===== config.mk =====
export PLATFORM = ihp-sg13g2
export DESIGN_NAME = nibble_serial_add_ctrl
export DESIGN_NICKNAME = d
export VERILOG_FILES = /design/src/rtl/nibble_serial_add_ctrl.sv
export SDC_FILE = /design/constraint.sdc
export NUM_CORES = 1
export LEC_CHECK = 0
export ABC_CLOCK_PERIOD_IN_PS = 1600
export BUFFER_PORTS_ARGS = -buffer_cell sg13g2_buf_2
export CAP_MARGIN = 20
export CORE_MARGIN = 20
export CORE_UTILIZATION = 30
export CTS_CLUSTER_DIAMETER = 40
export DETAILED_ROUTE_END_ITERATION = 7
export PLACE_DENSITY = 0.52
export SKIP_CTS_REPAIR_TIMING = 1
export SYNTH_ARGS = -nofsm -noshare
export SYNTH_HDL_FRONTEND = slang
export SYNTH_SLANG_ARGS = --single-unit
export TNS_END_PERCENT = 5

===== constraint.sdc =====
create_clock -name clk -period 1.6 [get_ports clk]
set_clock_uncertainty 0.1 [all_clocks]
set_input_delay 0.32 -clock clk [delete_from_list [all_inputs] [get_ports clk]]
set_output_delay 0.32 -clock clk [all_outputs]
set_load 0.02 [all_outputs]

===== src/rtl/nibble_serial_add_ctrl.sv =====
// nibble_serial_add_ctrl
// Adds two WIDTH-bit operands one nibble per clock, LSB nibble first, by
// time-sharing an external combinational 4-bit ripple adder. The operands
// and the running carry are held locally. Each RUN cycle presents one nibble
// pair to the adder and captures S/cOut back into the result register.
// Optional feature macro: OVERFLOW_FLAG_EN adds a registered two's-complement
// overflow flag output (ovf), which is updated when the add completes.
module nibble_serial_add_ctrl #(
    parameter int WIDTH = 16
) (
    input  logic             clk,
    input  logic             rst_n,
    input  logic             start,
    input  logic [WIDTH-1:0] a,
    input  logic [WIDTH-1:0] b,
    input  logic             c_in,
    output logic             busy,
    output logic             done,
    output logic [WIDTH-1:0] sum,
    output logic             c_out,
    output logic [3:0]       add_a,
    output logic [3:0]       add_b,
    output logic             add_cin,
    input  logic [3:0]       add_s,
    input  logic             add_cout
`ifdef OVERFLOW_FLAG_EN
    ,
    output logic             ovf
`endif
);

    localparam int NIB   = WIDTH / 4;
    localparam int IDX_W = (NIB > 1) ? $clog2(NIB) : 1;
    localparam logic [IDX_W-1:0] LAST_IDX = IDX_W'(NIB - 1);

    typedef enum logic [1:0] {
        S_IDLE = 2'd0,
        S_RUN  = 2'd1,
        S_DONE = 2'd2
    } state_t;

    state_t             r_state;
    state_t             w_next;
    logic [WIDTH-1:0]   r_a;
    logic [WIDTH-1:0]   r_b;
    logic               r_carry;
    logic [IDX_W-1:0]   r_idx;
    logic [WIDTH-1:0]   r_sum;
    logic               r_cout;
    logic               w_accept;
    logic               w_last;
    logic [IDX_W+1:0]   w_bit_base;

    // Two's-complement overflow: like-signed operands whose sum flips sign.
    function automatic logic ovf_calc(input logic a_msb, input logic b_msb,
                                      input logic s_msb);
        return (a_msb == b_msb) && (s_msb != a_msb);
    endfunction

    assign w_bit_base = {r_idx, 2'b00};
    assign sum        = r_sum;
    assign c_out      = r_cout;

    // Start is only honoured when not mid-operation; last nibble step detect.
    always_comb begin
        w_accept = 1'b0;
        w_last   = 1'b0;
        if ((r_state == S_IDLE) || (r_state == S_DONE)) begin
            w_accept = start;
        end
        if ((r_state == S_RUN) && (r_idx == LAST_IDX)) begin
            w_last = 1'b1;
        end
    end

    // Next-state logic and status/adder-drive outputs (adder inputs idle at 0).
    always_comb begin
        w_next  = r_state;
        busy    = 1'b0;
        done    = 1'b0;
        add_a   = 4'd0;
        add_b   = 4'd0;
        add_cin = 1'b0;
        case (r_state)
            S_IDLE: begin
                if (w_accept) begin
                    w_next = S_RUN;
                end
            end
            S_RUN: begin
                busy    = 1'b1;
                add_a   = r_a[w_bit_base +: 4];
                add_b   = r_b[w_bit_base +: 4];
                add_cin = r_carry;
                if (w_last) begin
                    w_next = S_DONE;
                end
            end
            S_DONE: begin
                done   = 1'b1;
                w_next = w_accept ? S_RUN : S_IDLE;
            end
            default: begin
                w_next = S_IDLE;
            end
        endcase
    end

    // State register; reset abandons any operation in flight.
    always_ff @(posedge clk or negedge rst_n) begin
        if (!rst_n) begin
            r_state <= S_IDLE;
        end else begin
            r_state <= w_next;
        end
    end

    // Operand capture on accept, then one nibble of result per RUN edge.
    always_ff @(posedge clk or negedge rst_n) begin
        if (!rst_n) begin
            r_a     <= '0;
            r_b     <= '0;
            r_carry <= 1'b0;
            r_idx   <= '0;
            r_sum   <= '0;
            r_cout  <= 1'b0;
        end else if (w_accept) begin
            r_a     <= a;
            r_b     <= b;
            r_carry <= c_in;
            r_idx   <= '0;
        end else if (r_state == S_RUN) begin
            r_sum[w_bit_base +: 4] <= add_s;
            r_carry                <= add_cout;
            if (w_last) begin
                r_cout <= add_cout;
            end else begin
                r_idx <= r_idx + 1'b1;
            end
        end
    end

`ifdef OVERFLOW_FLAG_EN
    logic r_ovf;

    assign ovf = r_ovf;

    // Overflow flag is judged from the top nibble's sum bit on the final step.
    always_ff @(posedge clk or negedge rst_n) begin
        if (!rst_n) begin
            r_ovf <= 1'b0;
        end else if (w_last) begin
            r_ovf <= ovf_calc(r_a[WIDTH-1], r_b[WIDTH-1], add_s[3]);
        end
    end
`endif

endmodule


==> results.yml, run 1 <==
status:
  outcome: "completed"
finish:
  drive_above_1_share_pct: 38.1
  antenna_cells: 0
  nets: 277
  synthToLayoutAreaGrowth_pct: 20.9
  fin_cells: 236
  post-route-util_pct: 37.8
synthesis:
  synth_area_leader_cell: "dfrbpq_1"
  synthesis.area_um2: 4160
  synthTopCellsByCount: "dfrbpq_1 (54), mux2_1 (49), and2_1 (9)"
  synth_simple_gate_area_share_pct: 4.93
  netlist_instances: 145
  synth_comb_area_leader: "multiplexers"
  synth-xor-area-share_pct: 0
  syn_avg_cell_area_um2: 28.7
  synthMuxAreaShare_pct: 28.7
  yosysUniqueCellTypes: 17
  syn_nets: 186
  synth-compound-area-share_pct: 0.873
  ys_ff_latch: 54
  yosysTopAreaCellShare_pct: 63.6
  ys.flop_type: "dfrbpq_1"
  synth_most_common_cell: "dfrbpq_1"
  seq_area_frac_synth_pct: 63.6
  synthTopCellsByArea: "dfrbpq_1 (64%), mux2_1 (21%), mux4_1 (7.3%), and2_1 (2.0%), buf_2 (1.1%)"
  ys.warnings.count: 1
power_and_ir_drop:
  p_clk_share_pct: 9.3
  power_mw: 5.26
  pwr-share-seq_pct: 57.1
  power_density_nw_per_um2: 1050
  p_comb_share_pct: 33.6
  peakVddDrop_mv: 10.3
  power.switching_mw: 1.27
  p_sw_share_pct: 24.1
  p_leak_nw: 546
  p_int_mw: 4.00
timing:
  clock.fmax_mhz: 678
  final_hold_viol_count: 0
  post-route-period-util_pct: 92.2
  rsz0062_at_grt: "false"
  setup-tns-final_ns: 0
  finalSetupViolations: 0
  relSlewSlack_pct: 88.0
  drv_slew: 0
  drv_fanout: 0
  worst_pin_slew_ns: 0.301
  holdWs_ns: 0.175
  fin_crit_ns: 1.48
drt:
  wl_um: 7800
  drt_iter0_drc: 21
  via_per_inst: 5.57
  wl_per_cell_um: 33.1
  drc: 0
  antenna_left: 0
  dr.pass1.iters: 3
  vias: 1314
place:
  place_hpwl_um: 6260
  place_inst: 225
  io_buffers: 68
  place.gp.congestion: 0.515
global_routing:
  use_metal2_pct: 9.97
  busiest_layer: "Metal2"
  grt_util_metal3_pct: 8.14
  grt_use_total_pct: 4.49
  grt_max_degree: 9
  metal4_usage_pct: 0
  grt_pass1_wl_um: 11800
  grt-ovfl-total: 0
  antenna_found_initial: 0
  grt_pass1_vias: 1613
clock_network:
  clock_latency_ns: 0.23
  cts_made_buffers: 9
  path_clk_slew_ns: 0.05
  root_buffer: "buf_4"
  cts_buffer_depth: 2
  cts_tree: "done"
  htreeDepth: 3
  clock-sinks: 54
floorplanning:
  taps: 0
  die_h_um: 158
  initial_core_util_pct: 31.3
  rows: 30
  core_um2: 13300
  die_w_um: 158
  io_pins: 69
  dieArea_um2: 24900
worst_setup_path:
  endpoint_kind: "primary output"
  slowest_stage: "dfrbpq_1"
  startpoint_type: "register"
  path_cells: "buf_2 -> mux4_1 -> and2_1 -> buf_2"
  critPathMaxFanout: 8
  crit_path_frequent_cell: "buf_2"
  max_stage_delay_ns: 0.30
  cp_data_required_time_ns: 1.18
  worstPathArrival_ns: 1.06
  critPathKind: "reg -> out"
job:
  drv_cap: 0
worst_hold_path:
  min_path_type: "in -> reg"
## placed cells by master, fill, tap and decap left out
cell / n
a21o_1: 1
a221oi_1: 1
and2_1: 9
buf_1: 9
buf_2: 77
buf_4: 9
buf_8: 1
dfrbpq_1: 54
inv_1: 5
mux2_1: 49
mux4_1: 8
nand2_1: 1
nand3b_1: 3
nor2_1: 1
nor2_2: 2
nor2b_1: 2
nor2b_2: 1
nor3_1: 2
o21ai_1: 1
## routing by layer
metal	wire, µm	vias up	share of wire, %
Metal1	-	756	-
Metal2	3730	558	48
Metal3	4070	0	52
Metal4	0	0	0
Metal5	0	-	0
## registers in the layout (all words and copies together), names as in the netlist
name	flops
r_state	2
r_idx	2
r_b	16
c_out	1
sum	16
r_a	16
r_carry	1
## stage by stage
step	setup WS, ns	instance area (µm²)
floorplan	0.426	4160
global placement	0.303	4880
detailed placement	0.278	4880
CTS	0.0747	5030
global route	0.0147	5030
finish	0.125	5030
## layout make-up
| cell class | count | area (µm²) |
|---|---|---|
| Inverter | 3 | 16.3 |
| Sequential cell | 54 | 2650 |
| Clock inverter | 2 | 10.9 |
| Timing Repair Buffer | 87 | 787 |
| Multi-Input combinational cell | 81 | 1440 |
| Clock buffer | 9 | 131 |
| Fill cell | 829 | 8260 |
## worst paths after layout
path,start,endpoint,slack (ns),depth (start not counted)
min in group asynchronous,rst_n,r_a[15]$_DFFE_PN0P_,0.21,1
setup / recovery,r_idx[0]$_DFFE_PN0P_,add_b[1],0.12,4
max in group asynchronous,rst_n,r_b[9]$_DFFE_PN0P_,0.81,3
hold reg to reg,r_a[13]$_DFFE_PN0P_,r_a[13]$_DFFE_PN0P_,0.22,1
hold / removal,c_in,r_carry$_DFFE_PN0P_,0.17,3
setup reg to reg,r_state[0]$_DFFE_PN0P_,sum[11]$_DFFE_PN0P_,0.43,4
## power by group through the flow
stage	combinational [mW]	sequential [mW]	clock, mW
2_1_floorplan	1.16	3.05	0
3_3_place_gp	1.81	3.05	0
3_5_place_dp	1.81	3.05	0
4_1_cts	1.82	3.02	0.511
5_1_grt	1.92	3.08	0.555
6_report	1.77	3.00	0.489
## worst max-delay path: cells and delay by family (launching register included)
kind / cells / cell delay (ns)
flip-flops: 1 / 0.30
buffers and inverters: 2 / 0.29
multiplexers: 1 / 0.16
AND/OR/NAND/NOR: 1 / 0.08
## cell families (layout without fill, tap and decap cells)
logic type	Yosys count	count (layout)
muxes	57	57
AOI/OAI and AO/OA	3	3
DFF	54	54
buffers and inverters	10	101
and+or+nand+nor	21	21
(Power assumes the default switching activity.)
==> inputs of run 2 (changes only) <==
- GPL_ROUTABILITY_DRIVEN: unset -> 0
- PLACE_DENSITY: 0.52 -> 0.56
==> run 2 against run 1 <==
Effect of this change: global-route usage grew 0.090 points; sequential cell count is the same; hold slack is essentially flat; first-iteration DRC count grew 4.8%; critical endpoint is now add_b[2]; sequential share of layout area shrank 0.059 points; final cell count grew 0.42%; via count grew 7.3%; wire length grew 3.8%; combinational power is essentially flat; non-clock buffer count grew 1; cell area grew 0.18%.
==> results.yml, run 2 (synthesis gave the netlist of run 1 again) <==
finish:
  antenna_cells: 0
  fin_cells: 237
  drive_above_1_share_pct: 37.1
  nets: 278
  final_common_cell: "buf_2"
  mostFrequentLayoutCells: "buf_2 (73), dfrbpq_1 (53), mux2_1 (49)"
  synthToLayoutAreaGrowth_pct: 21.1
  nFillCells: 814
clock_network:
  clock-sinks: 54
  cts_buffer_depth: 2
  root_buffer: "buf_4"
  path_clk_slew_ns: 0.05
  cts_made_buffers: 9
  clock_latency_ns: 0.23
  htreeDepth: 3
  cts_tree: "done"
floorplanning:
  io_pins: 69
  initial_core_util_pct: 31.3
  dieArea_um2: 24900
  die_w_um: 158
  core_um2: 13300
  rows: 30
  taps: 0
  die_h_um: 158
power_and_ir_drop:
  power_density_nw_per_um2: 1050
  p_leak_nw: 547
  peakVddDrop_mv: 8.38
  power_mw: 5.29
worst_setup_path:
  slowest_stage: "nor2b_2"
  path_cells: "nor2b_2 -> buf_1 -> and2_1 -> buf_2"
  critPathKind: "reg -> out"
  cp_data_required_time_ns: 1.18
  critPathMaxFanout: 8
  startpoint_type: "register"
  worstPathArrival_ns: 1.08
  max_stage_delay_ns: 0.22
  endpoint_kind: "primary output"
global_routing:
  grt-ovfl-total: 0
  grt_use_total_pct: 4.58
  metal4_usage_pct: 0
  busiest_layer: "Metal2"
  grt_util_metal3_pct: 9.03
  grt_pass1_wl_um: 12000
  grt_max_degree: 9
  use_metal2_pct: 9.23
  antenna_found_initial: 0
  grt_pass1_vias: 1676
timing:
  clock.fmax_mhz: 669
  relSlewSlack_pct: 88.6
  holdWs_ns: 0.174
  worst_pin_slew_ns: 0.285
  finalSetupViolations: 0
  drv_slew: 0
  final_hold_viol_count: 0
  drv_fanout: 0
  fin_crit_ns: 1.50
  rsz0062_at_grt: "false"
  post-route-period-util_pct: 93.5
  setup-tns-final_ns: 0
worst_hold_path:
  min_path_type: "in -> reg"
drt:
  wl_per_cell_um: 34.2
  via_per_inst: 5.95
  antenna_left: 0
  wl_um: 8100
  dr.pass1.iters: 4
  drc: 0
  vias: 1410
  drt_iter0_drc: 22
place:
  place_hpwl_um: 6630
  place_inst: 226
  io_buffers: 68
status:
  outcome: "completed"
job:
  drv_cap: 0
==> run 2: changes by cell type in the layout (fill, tap and decap cells not counted), sizes merged <==
cell,previous run,this run
buf,96,97
==> run 2: area by class of cell <==
type,count,area (µm²),area share [%]
clock buffers,9,131,2.59
clock inverters,2,10.9,0.216
inverters,3,16.3,0.324
multi-input cells,81,1440,28.5
flip-flops and latches,54,2650,52.6
repair buffers,88,795,15.8
==> run 2: per-stage QoR <==
stage,util (%),instance area [µm²],setup slack [ns]
after floorplan,-,4160,0.426
after global placement,36.8,4890,0.292
after detailed placement,36.8,4890,0.259
after CTS,37.9,5030,0.0424
after global routing,37.9,5030,0.000731
final,37.9,5030,0.105
==> run 2: where the power goes <==
part | internal, mW | switching, mW
Clock | 0.211 | 0.271
Combinational | 1.04 | 0.751
Sequential | 2.75 | 0.265
Total | 4.00 | 1.29
==> run 2: critical path: cells and delay by family (launching register included) <==
kind	cells	cell delay (ns)
AND/OR/NAND/NOR	2	0.35
buffers and inverters	2	0.28
flip-flops	1	0.21
==> run 2: worst paths after layout <==
kind | startpoint | end | slack (ns) | cells after the start
min in group asynchronous | rst_n | r_b[7]$_DFFE_PN0P_ | 0.23 | 1
worst max register to register | r_state[0]$_DFFE_PN0P_ | sum[9]$_DFFE_PN0P_ | 0.31 | 4
max in group asynchronous | rst_n | r_a[14]$_DFFE_PN0P_ | 0.74 | 3
worst min-delay path | c_in | r_carry$_DFFE_PN0P_ | 0.17 | 3
worst max-delay path | r_state[0]$_DFFE_PN0P_ | add_b[2] | 0.10 | 4
worst min register to register | sum[15]$_DFFE_PN0P_ | sum[15]$_DFFE_PN0P_ | 0.22 | 1
==> run 2: per-layer routing <==
metal,vias up,share of wire [%],wire length [µm]
Metal4,0,0.68,55
Metal2,645,45,3650
Metal1,758,-,-
Metal5,-,0,0
Metal3,7,54,4390
==> inputs of run 3 (changes only) <==
- CORE_MARGIN: 20 -> unset
==> run 3 against run 2 <==
Effect of this change: sequential share of layout area shrank 0.45 points; utilization is 0.30 points higher; via count up 0.14%; largest cell class unchanged; combinational power about the same; critical path type unchanged.
==> results.yml, run 3 (synthesis gave the netlist of run 1 again) <==
power_and_ir_drop:
  power_mw: 5.30
  p_comb_share_pct: 34.2
  p_int_mw: 4.02
  p_clk_share_pct: 9.1
  p_leak_nw: 544
  power.switching_mw: 1.29
  p_sw_share_pct: 24.3
  pwr-share-seq_pct: 56.6
  power_density_nw_per_um2: 1050
  peakVddDrop_mv: 5.79
global_routing:
  busiest_layer: "Metal2"
  grt-ovfl-total: 0
  grt_pass1_wl_um: 12200
  grt_pass1_vias: 1697
  antenna_found_initial: 0
  grt_util_metal3_pct: 9.08
  grt_use_total_pct: 4.84
  metal4_usage_pct: 0
  grt_max_degree: 9
  use_metal2_pct: 10.4
place:
  io_buffers: 68
  place_hpwl_um: 6320
drt:
  via_per_inst: 5.83
  vias: 1412
  dr.pass1.iters: 3
  wl_um: 7920
  drt_iter0_drc: 28
  drc: 0
  wl_per_cell_um: 32.7
  antenna_left: 0
timing:
  worst_pin_slew_ns: 0.269
  fin_crit_ns: 1.53
  setup-tns-final_ns: 0
  relSlewSlack_pct: 89.3
  final_hold_viol_count: 0
  finalSetupViolations: 0
  drv_slew: 0
  rsz0062_at_grt: "false"
  clock.fmax_mhz: 655
  drv_fanout: 0
  post-route-period-util_pct: 95.4
finish:
  multi_input_area_um2: 1440
  seqCellArea_um2: 2650
  final_common_cell: "buf_2"
  synthToLayoutAreaGrowth_pct: 22.1
  drive_above_1_share_pct: 35.1
  antenna_cells: 0
  nets: 283
  nFillCells: 816
  mostFrequentLayoutCells: "buf_2 (71), dfrbpq_1 (54), mux2_1 (49)"
floorplanning:
  rows: 30
  initial_core_util_pct: 31.3
  die_w_um: 153
  taps: 0
  dieArea_um2: 23300
  die_h_um: 153
  core_um2: 13300
  io_pins: 69
worst_setup_path:
  critPathMaxFanout: 7
  worstPathArrival_ns: 1.11
  cp_data_required_time_ns: 1.18
  startpoint_type: "register"
  critPathKind: "reg -> out"
  endpoint_kind: "primary output"
clock_network:
  clock-sinks: 54
  clock_latency_ns: 0.23
  root_buffer: "buf_4"
  path_clk_slew_ns: 0.05
  cts_buffer_depth: 2
  htreeDepth: 3
  cts_tree: "done"
  cts_made_buffers: 9
worst_hold_path:
  min_path_type: "in -> reg"
status:
  outcome: "completed"
job:
  drv_cap: 0
[run 3: area by class of cell]
| type | count | area share [%] |
|---|---|---|
| Clock inverter | 2 | 0.215 |
| Timing Repair Buffer | 93 | 16.5 |
| Clock buffer | 9 | 2.57 |
| Multi-Input combinational cell | 81 | 28.3 |
| Sequential cell | 54 | 52.1 |
| Inverter | 3 | 0.322 |
[run 3: routing by layer]
metal   part of all wire [%]  vias up  wire, µm
Metal5                     0        -         0
Metal4                 0.038        0         3
Metal3                    54        2      4240
Metal2                    46      638      3670
Metal1                     -      772         -
[run 3: power groups by stage]
stage	logic [mW]	clock network [mW]	registers (mW)
6_report	1.82	0.485	3.00
5_1_grt	1.97	0.552	3.07
4_1_cts	1.83	0.502	3.01
3_5_place_dp	1.82	0	3.04
3_3_place_gp	1.80	0	3.05
2_1_floorplan	1.16	0	3.05
[run 3: final timing paths]
| path | startpoint | slack (ns) | endpoint | depth (start not counted) |
|---|---|---|---|---|
| min in group asynchronous | rst_n | 0.31 | r_a[3]$_DFFE_PN0P_ | 2 |
| setup / recovery | r_idx[1]$_DFFE_PN0P_ | 0.07 | add_b[1] | 4 |
| hold / removal | b[10] | 0.17 | r_b[10]$_DFFE_PN0P_ | 2 |
| setup reg to reg | r_state[0]$_DFFE_PN0P_ | 0.40 | sum[8]$_DFFE_PN0P_ | 4 |
| hold reg to reg | r_b[5]$_DFFE_PN0P_ | 0.22 | r_b[5]$_DFFE_PN0P_ | 1 |
| max in group asynchronous | rst_n | 0.77 | r_b[8]$_DFFE_PN0P_ | 3 |
[run 3: metrics by stage]
step           area [µm²]  cells  hold slack (ns)  setup WS, ns  util [%]
2_1_floorplan        4160    145            0.199         0.426         -
3_3_place_gp         4910    228            0.208         0.324      37.0
3_5_place_dp         4910    228            0.209         0.322      37.0
4_1_cts              5050    239            0.159        0.0468      38.0
5_1_grt              5070    242            0.144       0.00746      38.2
6_report             5070    242            0.173        0.0732      38.2
[run 3: critical path, stage by stage, from the launching register on]
cell and delay [ns]:
dfrbpq_1 0.30, buf_8 0.16, mux4_1 0.24, and2_1 0.08
buf_2 0.09
